`config.mk`:
```
export PLATFORM = asap7
export DESIGN_NAME = rf_wb_arbiter
export DESIGN_NICKNAME = d
export VERILOG_FILES = /design/src/rtl/rf_wb_arbiter.sv
export SDC_FILE = /design/constraint.sdc
export NUM_CORES = 1
export LEC_CHECK = 0
export ABC_AREA = 1
export BUFFER_PORTS_ARGS = -buffer_cell BUFx2_ASAP7_75t_R
export CAP_MARGIN = 15
export CORE_UTILIZATION = 45
export CORNER = BC
export DETAILED_ROUTE_END_ITERATION = 8
export PLACE_DENSITY = 0.75
export SLEW_MARGIN = 40
export SYNTH_ARGS = -nofsm -noshare
export SYNTH_HDL_FRONTEND = slang
export SYNTH_SLANG_ARGS = --single-unit
```
`constraint.sdc`:
```
# times in ps, capacitances in fF
create_clock -name clk -period 549 [get_ports clk]
set_input_delay 109.8 -clock clk [delete_from_list [all_inputs] [get_ports clk]]
set_output_delay 109.8 -clock clk [all_outputs]
set_load 1 [all_outputs]
```
`src/rtl/rf_wb_arbiter.sv`:
```
// Register-file write-port arbiter: merges in-order writeback (A) with a long-latency
// unit (B), with starvation protection for B and a pending-write scoreboard for decode.
module rf_wb_arbiter #(
  parameter int MAX_WAIT = 4
) (
  input  logic        clk,
  input  logic        rst,
  input  logic        a_valid,
  input  logic [4:0]  a_rd,
  input  logic [31:0] a_data,
  output logic        a_ready,
  input  logic        b_valid,
  input  logic [4:0]  b_rd,
  input  logic [31:0] b_data,
  output logic        b_ready,
  input  logic        issue_valid,
  input  logic [4:0]  issue_rd,
  output logic        issue_ready,
  input  logic [4:0]  rs1,
  input  logic [4:0]  rs2,
  output logic        hazard,
  output logic        rf_wr_en,
  output logic [4:0]  rf_rd,
  output logic [31:0] rf_wr_data
);

  localparam logic [3:0] MaxWaitC = 4'(MAX_WAIT);

  logic        starve;
  logic        issue_fire;
  logic [3:0]  wait_cnt_d, wait_cnt_q;
  logic [31:0] pend_d, pend_q;
  logic        rf_wr_en_d, rf_wr_en_q;
  logic [4:0]  rf_rd_d, rf_rd_q;
  logic [31:0] rf_wr_data_d, rf_wr_data_q;

  // NOTE: every signal driven here gets a default first, so no path can infer a latch.
  always_comb begin
    starve      = (wait_cnt_q >= MaxWaitC);
    b_ready     = b_valid & (~a_valid | starve);
    a_ready     = a_valid & ~(b_valid & starve);
    issue_ready = ~((issue_rd != 5'd0) & pend_q[issue_rd]);
    issue_fire  = issue_valid & issue_ready & (issue_rd != 5'd0);
    hazard      = ((rs1 != 5'd0) & pend_q[rs1]) | ((rs2 != 5'd0) & pend_q[rs2]);

    wait_cnt_d   = 4'd0;
    pend_d       = pend_q;
    rf_wr_en_d   = 1'b0;
    rf_rd_d      = rf_rd_q;
    rf_wr_data_d = rf_wr_data_q;

    if (b_valid && !b_ready) begin
      wait_cnt_d = (wait_cnt_q == 4'hF) ? wait_cnt_q : wait_cnt_q + 4'd1;
    end

    // Clear before set so an issue to the register B is retiring keeps it pending.
    if (b_ready) begin
      pend_d[b_rd] = 1'b0;
    end
    if (issue_fire) begin
      pend_d[issue_rd] = 1'b1;
    end
    pend_d[0] = 1'b0;

    if (b_ready) begin
      rf_wr_en_d   = (b_rd != 5'd0);
      rf_rd_d      = b_rd;
      rf_wr_data_d = b_data;
    end else if (a_ready) begin
      rf_wr_en_d   = (a_rd != 5'd0);
      rf_rd_d      = a_rd;
      rf_wr_data_d = a_data;
    end
  end

  // NOTE: state registers use non-blocking assignments so all flops update together.
  always_ff @(posedge clk or posedge rst) begin
    if (rst) begin
      wait_cnt_q   <= 4'd0;
      pend_q       <= 32'd0;
      rf_wr_en_q   <= 1'b0;
      rf_rd_q      <= 5'd0;
      rf_wr_data_q <= 32'd0;
    end else begin
      wait_cnt_q   <= wait_cnt_d;
      pend_q       <= pend_d;
      rf_wr_en_q   <= rf_wr_en_d;
      rf_rd_q      <= rf_rd_d;
      rf_wr_data_q <= rf_wr_data_d;
    end
  end

  assign rf_wr_en   = rf_wr_en_q;
  assign rf_rd      = rf_rd_q;
  assign rf_wr_data = rf_wr_data_q;

endmodule

```
## Word level (Yosys, flattened, before mapping)

Index checks and enable logic that the tools add are counted.

| cells by class | value |
|---|---|
| bitwise gates (word level) | 16 |
| reductions and logical operators | 10 |
| magnitude comparators | 7 |
| multiplexer cells | 20 |
| $add $sub $neg | 1 |
| equal/unequal tests | 2 |

Operators by type and width:

| cell | number |
|---|---|
| $mux W32 | 4 |
| $and A32 B32 Y32 | 1 |
| $not A32 Y32 | 1 |
| $or A32 B32 Y32 | 1 |
| $reduce_bool A5 Y1 | 5 |
| $lt A5 B6 Y1 const B | 4 |
| $bmux W1 S5 | 3 |
| $demux W1 S5 | 2 |
| $ge A5 B1 Y1 const B | 2 |
| $mux W5 | 2 |
| $and A1 B1 Y1 | 8 |
| $mux W4 | 2 |
| $mux W1 | 7 |
| $add A4 B1 Y4 const B | 1 |
| $eq A4 B4 Y1 const B | 1 |
| $ge A4 B3 Y1 const B | 1 |
| $logic_and A1 B1 Y1 | 3 |
| $not A1 Y1 | 3 |
| $ne A2 B2 Y1 const B | 1 |
| $or A1 B1 Y1 | 2 |
| $reduce_bool A2 Y1 | 1 |
| $logic_not A1 Y1 | 1 |

| word-level totals | value |
|---|---|
| input bits | 94 |
| logic and storage cells | 61 |
| flip-flop bits (word level) | 73 |
| output and inout port bits | 42 |

## Depth between registers and ports, before layout

Gate-level depths: netlist (run 1).

| logic depth | value |
|---|---|
| word-level depth | 9 |
| mapped depth | 10 |
| depth with buffers taken out | 8 |

## Worst setup path before layout (run 1)

Ideal clock, no wire load.

| timing | value |
|---|---|
| path type | input-to-output |
| start point | in rs1[0] |
| end point | out hazard |
| stages on the path | 9 |
| required time | 439.2 ps |
| path slack | 204.8 ps |
| arrival | 234.4 ps |
| path through | BUFx2 -> BUFx2 -> NOR2x1 -> AOI211x1 -> NOR2x1 -> OAI21x1 -> AOI21x1 -> NOR2x1 -> NAND2x1 |

| on the way | value |
|---|---|
| cells in the longest elaborated chain, start to end | 4 |
| elaborated cells between the ends (all ways) | 5 |
| those cells by class | mux (2); bitwise (2); reduce/logical (1) |

Ends and longest elaborated chain:

| element | RTL line | RTL |
|---|---|---|
| start, declared | 19 | `input logic [4:0] rs1,` |
| $bmux W1 S5 | 44 | `hazard = ((rs1 != 5'd0) & pend_q[rs1]) \| ((rs2 != 5'd0) & pend_q[rs2]);` |
| $mux W1 (implied by the code) | 44 |  |
| $and A1 B1 Y1 (*) | 44 |  |
| $or A1 B1 Y1 (*) | 44 |  |
| end, declared | 21 | `output logic hazard,` |

Mark *: on every way between the ends. The rest lies on a longest branch, timed or not. The select of a mux whose other input is x is not followed.

## Final worst setup path (run 1)

| timing | value |
|---|---|
| start point | in rs2[0] |
| end point | out hazard |

| on the way | value |
|---|---|
| cells in the longest elaborated chain, start to end | 4 |
| elaborated cells between the ends (all ways) | 5 |
| those cells by class | mux (2); bitwise (2); reduce/logical (1) |

Ends and longest elaborated chain:

| element | RTL line | RTL |
|---|---|---|
| start, declared | 20 | `input logic [4:0] rs2,` |
| $bmux W1 S5 | 44 |  |
| $mux W1 (implied by the code) | 44 |  |
| $and A1 B1 Y1 (*) | 44 |  |
| $or A1 B1 Y1 (*) | 44 |  |

Marks and branches as above.

==> results.txt, run 1 <==
status - complete, no violations
Yosys reg bits - 72
endpoints failing setup - 0
final worst-path cycle share - 0.747
total CTS buffers - 9
Max-cap violations - 0
vias in the first global route - 5694
Syn Area/Cell - 0.130 sq um
routed wire length - 1730 microns
# Post-CTS Setup Buffers - 0
gr usage total - 0.0950
HPWL after DPL - 1370 microns
Mapped Area - 74.1 sq um
worst path arrival time - 300 ps
share of layout cells above drive strength 1 - 0.304
Crit. End Element - output port
first-pass GRT wire length - 2770 microns
TNS Setup - 0 ps
Antenna Violating Nets Remaining - 0
die area - 220 sq um
Tmin final - 410 ps
CTS Buffer Depth - 2
RSZ-0062 raised after global routing - false
clock latency on the worst-skew pair - 48 ps
Final Net Count - 856
static leakage - 41.8 nW
Residual DRC - 0
grt total ovfl - 0
wire per inst - 2.01 microns
max-slew violations - 0
Area Overhead vs Synth - 19.9%
Resize count post-CTS - 0
Die W - 14.8 microns
max frequency - 2440 MHz
Required @ worst endpoint - 439 ps
final hold vios - 0
pin count of the biggest net entering global routing - 73
Ports - 136
Cell Pwr Density - 6460 mW/mm^2
TritonCTS clock tree - done
hold crit path type - reg -> reg
Syn Inst Count - 570
worst vdd ir - 1900 uV
crit start category - primary input
register area share after synthesis - 0.368
Distinct cells, synth - 28
Rows - 47
Vias/cell - 6.77
Antenna Cells - 0
Vias - 5830
input/output buffers - 135
htree depth - 3
clock root buffer - BUFx4
Most Used Layer, Global Route - M2
Global Route M3 Usage - 0.181
crit-path max FO - 20
grt M2 use - 0.215
hold_ws - 47.3 ps
CTS Hold Bufs - 0
Synth warnings - 1
Clock Sinks - 72
Initial Util - 0.456
crit path kind - in -> out
Starting DRT DRC Count - 207
Core ar. - 162 sq um
Clock Skews - 4.24 ps
GR Layer Usage M4 - 0.0504
Clk pin slew, worst setup/hold paths - 17 ps
DR pass1 iterations - 4
Slew HR - 0.477
Worst-Margin Slew - 167 ps
routability cong. - 0.576
Vert. Die Dim - 14.8 microns
per-stage QoR:
step	util	std cells	setup WS (ps)	area, sq um	power, mW
after floorplan	-	641	205	77.2	0.392
after global placement	0.536	845	148	87.1	0.432
after detailed placement	0.536	845	145	87.1	0.435
after CTS	0.547	861	144	88.9	0.574
after global routing	0.547	861	133	88.9	0.591
final	0.547	861	139	88.9	0.574
cells in the mapped netlist, drive strengths merged:
cell type   n  share of area
INV        93          0.056
NAND2      78           0.10
DFFASRHQN  72           0.37
OAI21      62          0.098
AO21       45          0.053
AND2       40          0.048
NOR2       38          0.046
AO221      35          0.069
AOI21      29          0.046
BUF        26          0.038
AND3       20          0.024
OA21       16          0.022
AOI211      7          0.017
OR2         4         0.0047
AO22        1         0.0018
AO32        1         0.0016
NAND3       1         0.0039
OR5         1         0.0016
TIEHI       1        0.00059
placed cells by master, fill, tap and decap left out, types with 2 or more instances in the layout:
| cell | n |
|---|---|
| AND3x2 | 3 |
| NOR2x1 | 36 |
| NAND2x2 | 11 |
| AOI21x1 | 29 |
| NAND2x1 | 67 |
| DFFASRHQNx1 | 72 |
| BUFx2 | 135 |
| TIEHIx1 | 72 |
| AOI211x1 | 7 |
| INVx3 | 2 |
| INVx1 | 89 |
| OR2x2 | 4 |
| INVx4 | 4 |
| NOR2x2 | 2 |
| OAI21x1 | 62 |
| OA21x2 | 16 |
| INVx5 | 2 |
| AND2x2 | 39 |
| BUFx4 | 9 |
| AO21x1 | 45 |
| AND3x1 | 17 |
| AO221x1 | 35 |
path summary, 6_finish.rpt:
check | startpoint | endpoint | slack, ps | cells after the start
max | rs2[0] | hazard | 139 | 10
max reg2reg | wait_cnt_q[2]$_DFF_PP0_ | pend_q[17]$_DFF_PP0_ | 321 | 7
max in group asynchronous | rst | pend_q[30]$_DFF_PP0_ | 415 | 2
min in group asynchronous | rst | rf_wr_data[1]$_DFFE_PP0P_ | 98 | 2
min | pend_q[17]$_DFF_PP0_ | pend_q[17]$_DFF_PP0_ | 47 | 2
min reg2reg | pend_q[17]$_DFF_PP0_ | pend_q[17]$_DFF_PP0_ | 47 | 2
state kept, by name, indices dropped and copies added (netlist names):
register and flops:
rf_wr_data 32, wait_cnt_q 3, rf_rd 5, pend_q 31, rf_wr_en 1
worst max-delay path, cell delays in order:
cell and delay [ps]:
BUFx2 31, INVx1 48, OA21x2 27, OAI21x1 9
NAND2x1 13, AOI21x1 10, NAND2x1 10, OAI21x1 10
NAND2x1 10, BUFx2 14
layer usage:
metal | part of all wire | wire, microns
M2 | 0.38 | 653
M3 | 0.46 | 796
M4 | 0.14 | 235
M5 | 0.024 | 41
M6 | 0 | 0
M7 | 0 | 0
logic make-up (layout without fill, tap and decap cells):
kind of cell	count (synthesis)	in the layout	share of synthesized area
flip-flops	72	72	0.368
other	1	72	0.000590
buffers and inverters	119	245	0.0946
AND/OR/NAND/NOR	182	182	0.230
AO/OA/AOI/OAI	196	196	0.307
report_power, final:
part / total, mW / internal [mW] / switching (mW)
registers: 0.229 / 0.203 / 0.0258
logic: 0.202 / 0.0857 / 0.117
clock network: 0.142 / 0.0656 / 0.0768
final cells by class:
| type | instances | area [sq um] |
|---|---|---|
| tie | 72 | 3.15 |
| timing repair buffer | 136 | 9.93 |
| inverter | 93 | 4.20 |
| tap | 94 | 2.74 |
| multi-input combinational | 378 | 39.8 |
| sequential | 72 | 27.3 |
| fill | 838 | 73.5 |
| clock inverter | 5 | 0.452 |
| clock buffer | 11 | 1.33 |
(Power assumes the default switching activity.)
==> run 2: changes to the inputs <==
--- a/config.mk
+++ b/config.mk
@@ -11,7 +11,7 @@
 export CORE_UTILIZATION = 45
 export CORNER = BC
 export DETAILED_ROUTE_END_ITERATION = 8
-export PLACE_DENSITY = 0.75
+export PLACE_DENSITY = 0.77
 export SLEW_MARGIN = 40
 export SYNTH_ARGS = -nofsm -noshare
 export SYNTH_HDL_FRONTEND = slang
==> constraint.sdc (replaced) <==
# times in ps, capacitances in fF
create_clock -name clk -period 330 [get_ports clk]
set_input_delay 66 -clock clk [delete_from_list [all_inputs] [get_ports clk]]
set_output_delay 66 -clock clk [all_outputs]
set_load 1 [all_outputs]
==> run 2 against run 1 <==
Effect of this change: design area rose by 0.97%; clock skew fell by 1.4 ps; hold slack got worse by 16 ps; critical endpoint unchanged; largest cell class unchanged; critical path depth did not move; non-clock buffer count rose by 8; sequential power rose by 69%; sequential share of layout area fell by 0.29 points; first-iteration DRC count rose by 25%.
==> results.txt, run 2 (synthesized netlist as in run 1, its figures left out) <==
status - complete, no violations
fraction of power consumed by combinational cells - 0.358 (+0.006)
Vert. Die Dim - 14.8 microns (unchanged)
Clock Skews - 2.88 ps (-1.37 ps)
max-slew violations - 0 (unchanged)
Crit. End Element - output port
final worst slack - 39.0 ps (-99.8 ps)
final cell count without fillers - 869 (+0.93%)
clock share of power - 0.239 (-0.009)
switching pwr - 0.362 mW (+65%)
Area Overhead vs Synth - 21.0%
total CTS buffers - 9 (unchanged)
Place WS - 40.9 ps (-104 ps)
max reg flops - 32 (unchanged)
# Post-CTS Setup Buffers - 0 (unchanged)
most common cell after layout, fill and taps aside - BUFx2
most used cell, CP - OAI21x1
share of layout cells above drive strength 1 - 0.311 (+0.00719)
input/output buffers - 135 (unchanged)
Sw Share - 0.379 (-0.00303)
TritonCTS clock tree - done
Clock Sinks - 72 (unchanged)
pin count of the biggest net entering global routing - 40 (-45%)
worst vdd ir - 2640 uV (+39%)
Resize count post-CTS - 0 (unchanged)
CP max stage cell - INVx1
final hold vios - 0 (unchanged)
Vias - 5837 (+0.12%)
crit-path max FO - 17 (-15%)
TNS Setup - 0 ps (unchanged)
most frequent cells in the layout - BUFx2 (136), INVx1 (89), DFFASRHQNx1 (72), TIEHIx1 (72), NAND2x1 (67)
Antenna Cells - 0 (unchanged)
CTS Buffer Depth - 2 (unchanged)
Flop pwr share - 0.403 (+0.004)
Cell Pwr Density - 10700 mW/mm^2 (+65%)
Worst-Margin Slew - 165 ps (-2.32 ps)
Final Net Count - 864 (+0.93%)
CTS Hold Bufs - 0 (unchanged)
grt total ovfl - 0 (unchanged)
RSZ-0062 raised after global routing - false
Residual DRC - 0 (unchanged)
placed insts - 853 (+0.95%)
routability cong. - 0.618 (+7.3%)
Slew HR - 0.484 (+0.00724)
clock latency on the worst-skew pair - 47 ps (about the same)
Max-cap violations - 0 (unchanged)
Starting DRT DRC Count - 259 (+25%)
first-pass GRT wire length - 2870 microns (+3.3%)
max frequency - 3440 MHz
vias in the first global route - 5776 (+1.4%)
crit start category - primary input
endpoints failing setup - 0 (unchanged)
Initial Util - 0.456 (unchanged)
Core ar. - 162 sq um (unchanged)
CP bufs+invs - 3 (unchanged)
gr usage total - 0.0994 (+0.00437)
DR pass1 iterations - 4 (unchanged)
placed cell area - 88.0 sq um (+1.1%)
hold_ws - 31.6 ps (-15.7 ps)
routed wire length - 1790 microns (+3.9%)
fin util - 0.552 (+0.00530)
clock root buffer - BUFx4
Clk pin slew, worst setup/hold paths - 17 ps (about the same)
Antenna Violating Nets Remaining - 0 (unchanged)
Largest delay share family, worst path - buffers and inverters
Die W - 14.8 microns (unchanged)
Vias/cell - 6.72 (-0.80%)
Cell Int Power - 0.594 mW (+68%)
Tot Pwr - 0.957 mW (+67%)
die area - 220 sq um (unchanged)
final worst-path cycle share - 0.882
HPWL after DPL - 1450 microns (+6.1%)
Required @ worst endpoint - 264 ps (-175 ps)
wire per inst - 2.06 microns (+2.9%)
htree depth - 3 (unchanged)
worst path arrival time - 225 ps (-75 ps)
fin area - 89.7 sq um (+0.97%)
max incr delay on CP - 35 ps (-14 ps)
crit path kind - in -> out
Critical Path, Cell by Cell - BUFx2 > INVx1 > OAI21x1 > OAI21x1 > NOR2x1 > OAI21x1 > AOI21x1 > NOR2x1 > NAND2x1 > BUFx2
static leakage - 42.6 nW (+1.8%)
Ports - 136 (unchanged)
Tmin final - 291 ps
hold crit path type - in -> reg
Rows - 47 (unchanged)
run 2: layout make-up:
type | count | area (sq um)
well taps | 94 | 2.74
inverters | 93 | 4.18
tie cells | 72 | 3.15
fillers | 858 | 72.7
repair buffers | 144 | 10.9
multi-input cells | 378 | 39.8
clock inverters | 4 | 0.321
clock buffers | 12 | 1.40
flip-flops and latches | 72 | 27.3
run 2: final timing paths:
check / start / to / slack, ps / cells after the start
setup / recovery: rs1[0] / hazard / 39 / 10
hold / removal: a_data[22] / rf_wr_data[22]$_DFFE_PP0P_ / 32 / 2
setup reg to reg: pend_q[24]$_DFF_PP0_ / pend_q[14]$_DFF_PP0_ / 122 / 9
hold reg to reg: wait_cnt_q[1]$_DFF_PP0_ / wait_cnt_q[1]$_DFF_PP0_ / 48 / 2
max in group asynchronous: rst / pend_q[6]$_DFF_PP0_ / 218 / 3
min in group asynchronous: rst / rf_wr_data[27]$_DFFE_PP0P_ / 37 / 2
run 2: routing by layer:
metal  global-route usage  routed length (microns)
M3                  0.196                      849
M5                 0.0226                       55
M4                 0.0525                      251
M6                      0                        0
M2                  0.215                      637
M7                      0                        0
run 2: power by group through the flow:
stage / clock network, mW / registers, mW / logic [mW]
after floorplan: 0 / 0.380 / 0.273
after global placement: 0 / 0.391 / 0.336
after detailed placement: 0 / 0.392 / 0.340
after CTS: 0.232 / 0.385 / 0.341
after global routing: 0.241 / 0.387 / 0.357
final: 0.229 / 0.386 / 0.342
run 2: worst register-to-register path, stage delays in order, from the launching register on:
cell,delay (ps)
DFFASRHQNx1,54
INVx1,19
NAND2x2,13
AOI21x1,9
OAI21x1,16
NAND2x2,9
NOR2x2,11
NAND3x2,8
BUFx6f,20
OAI21x1,34
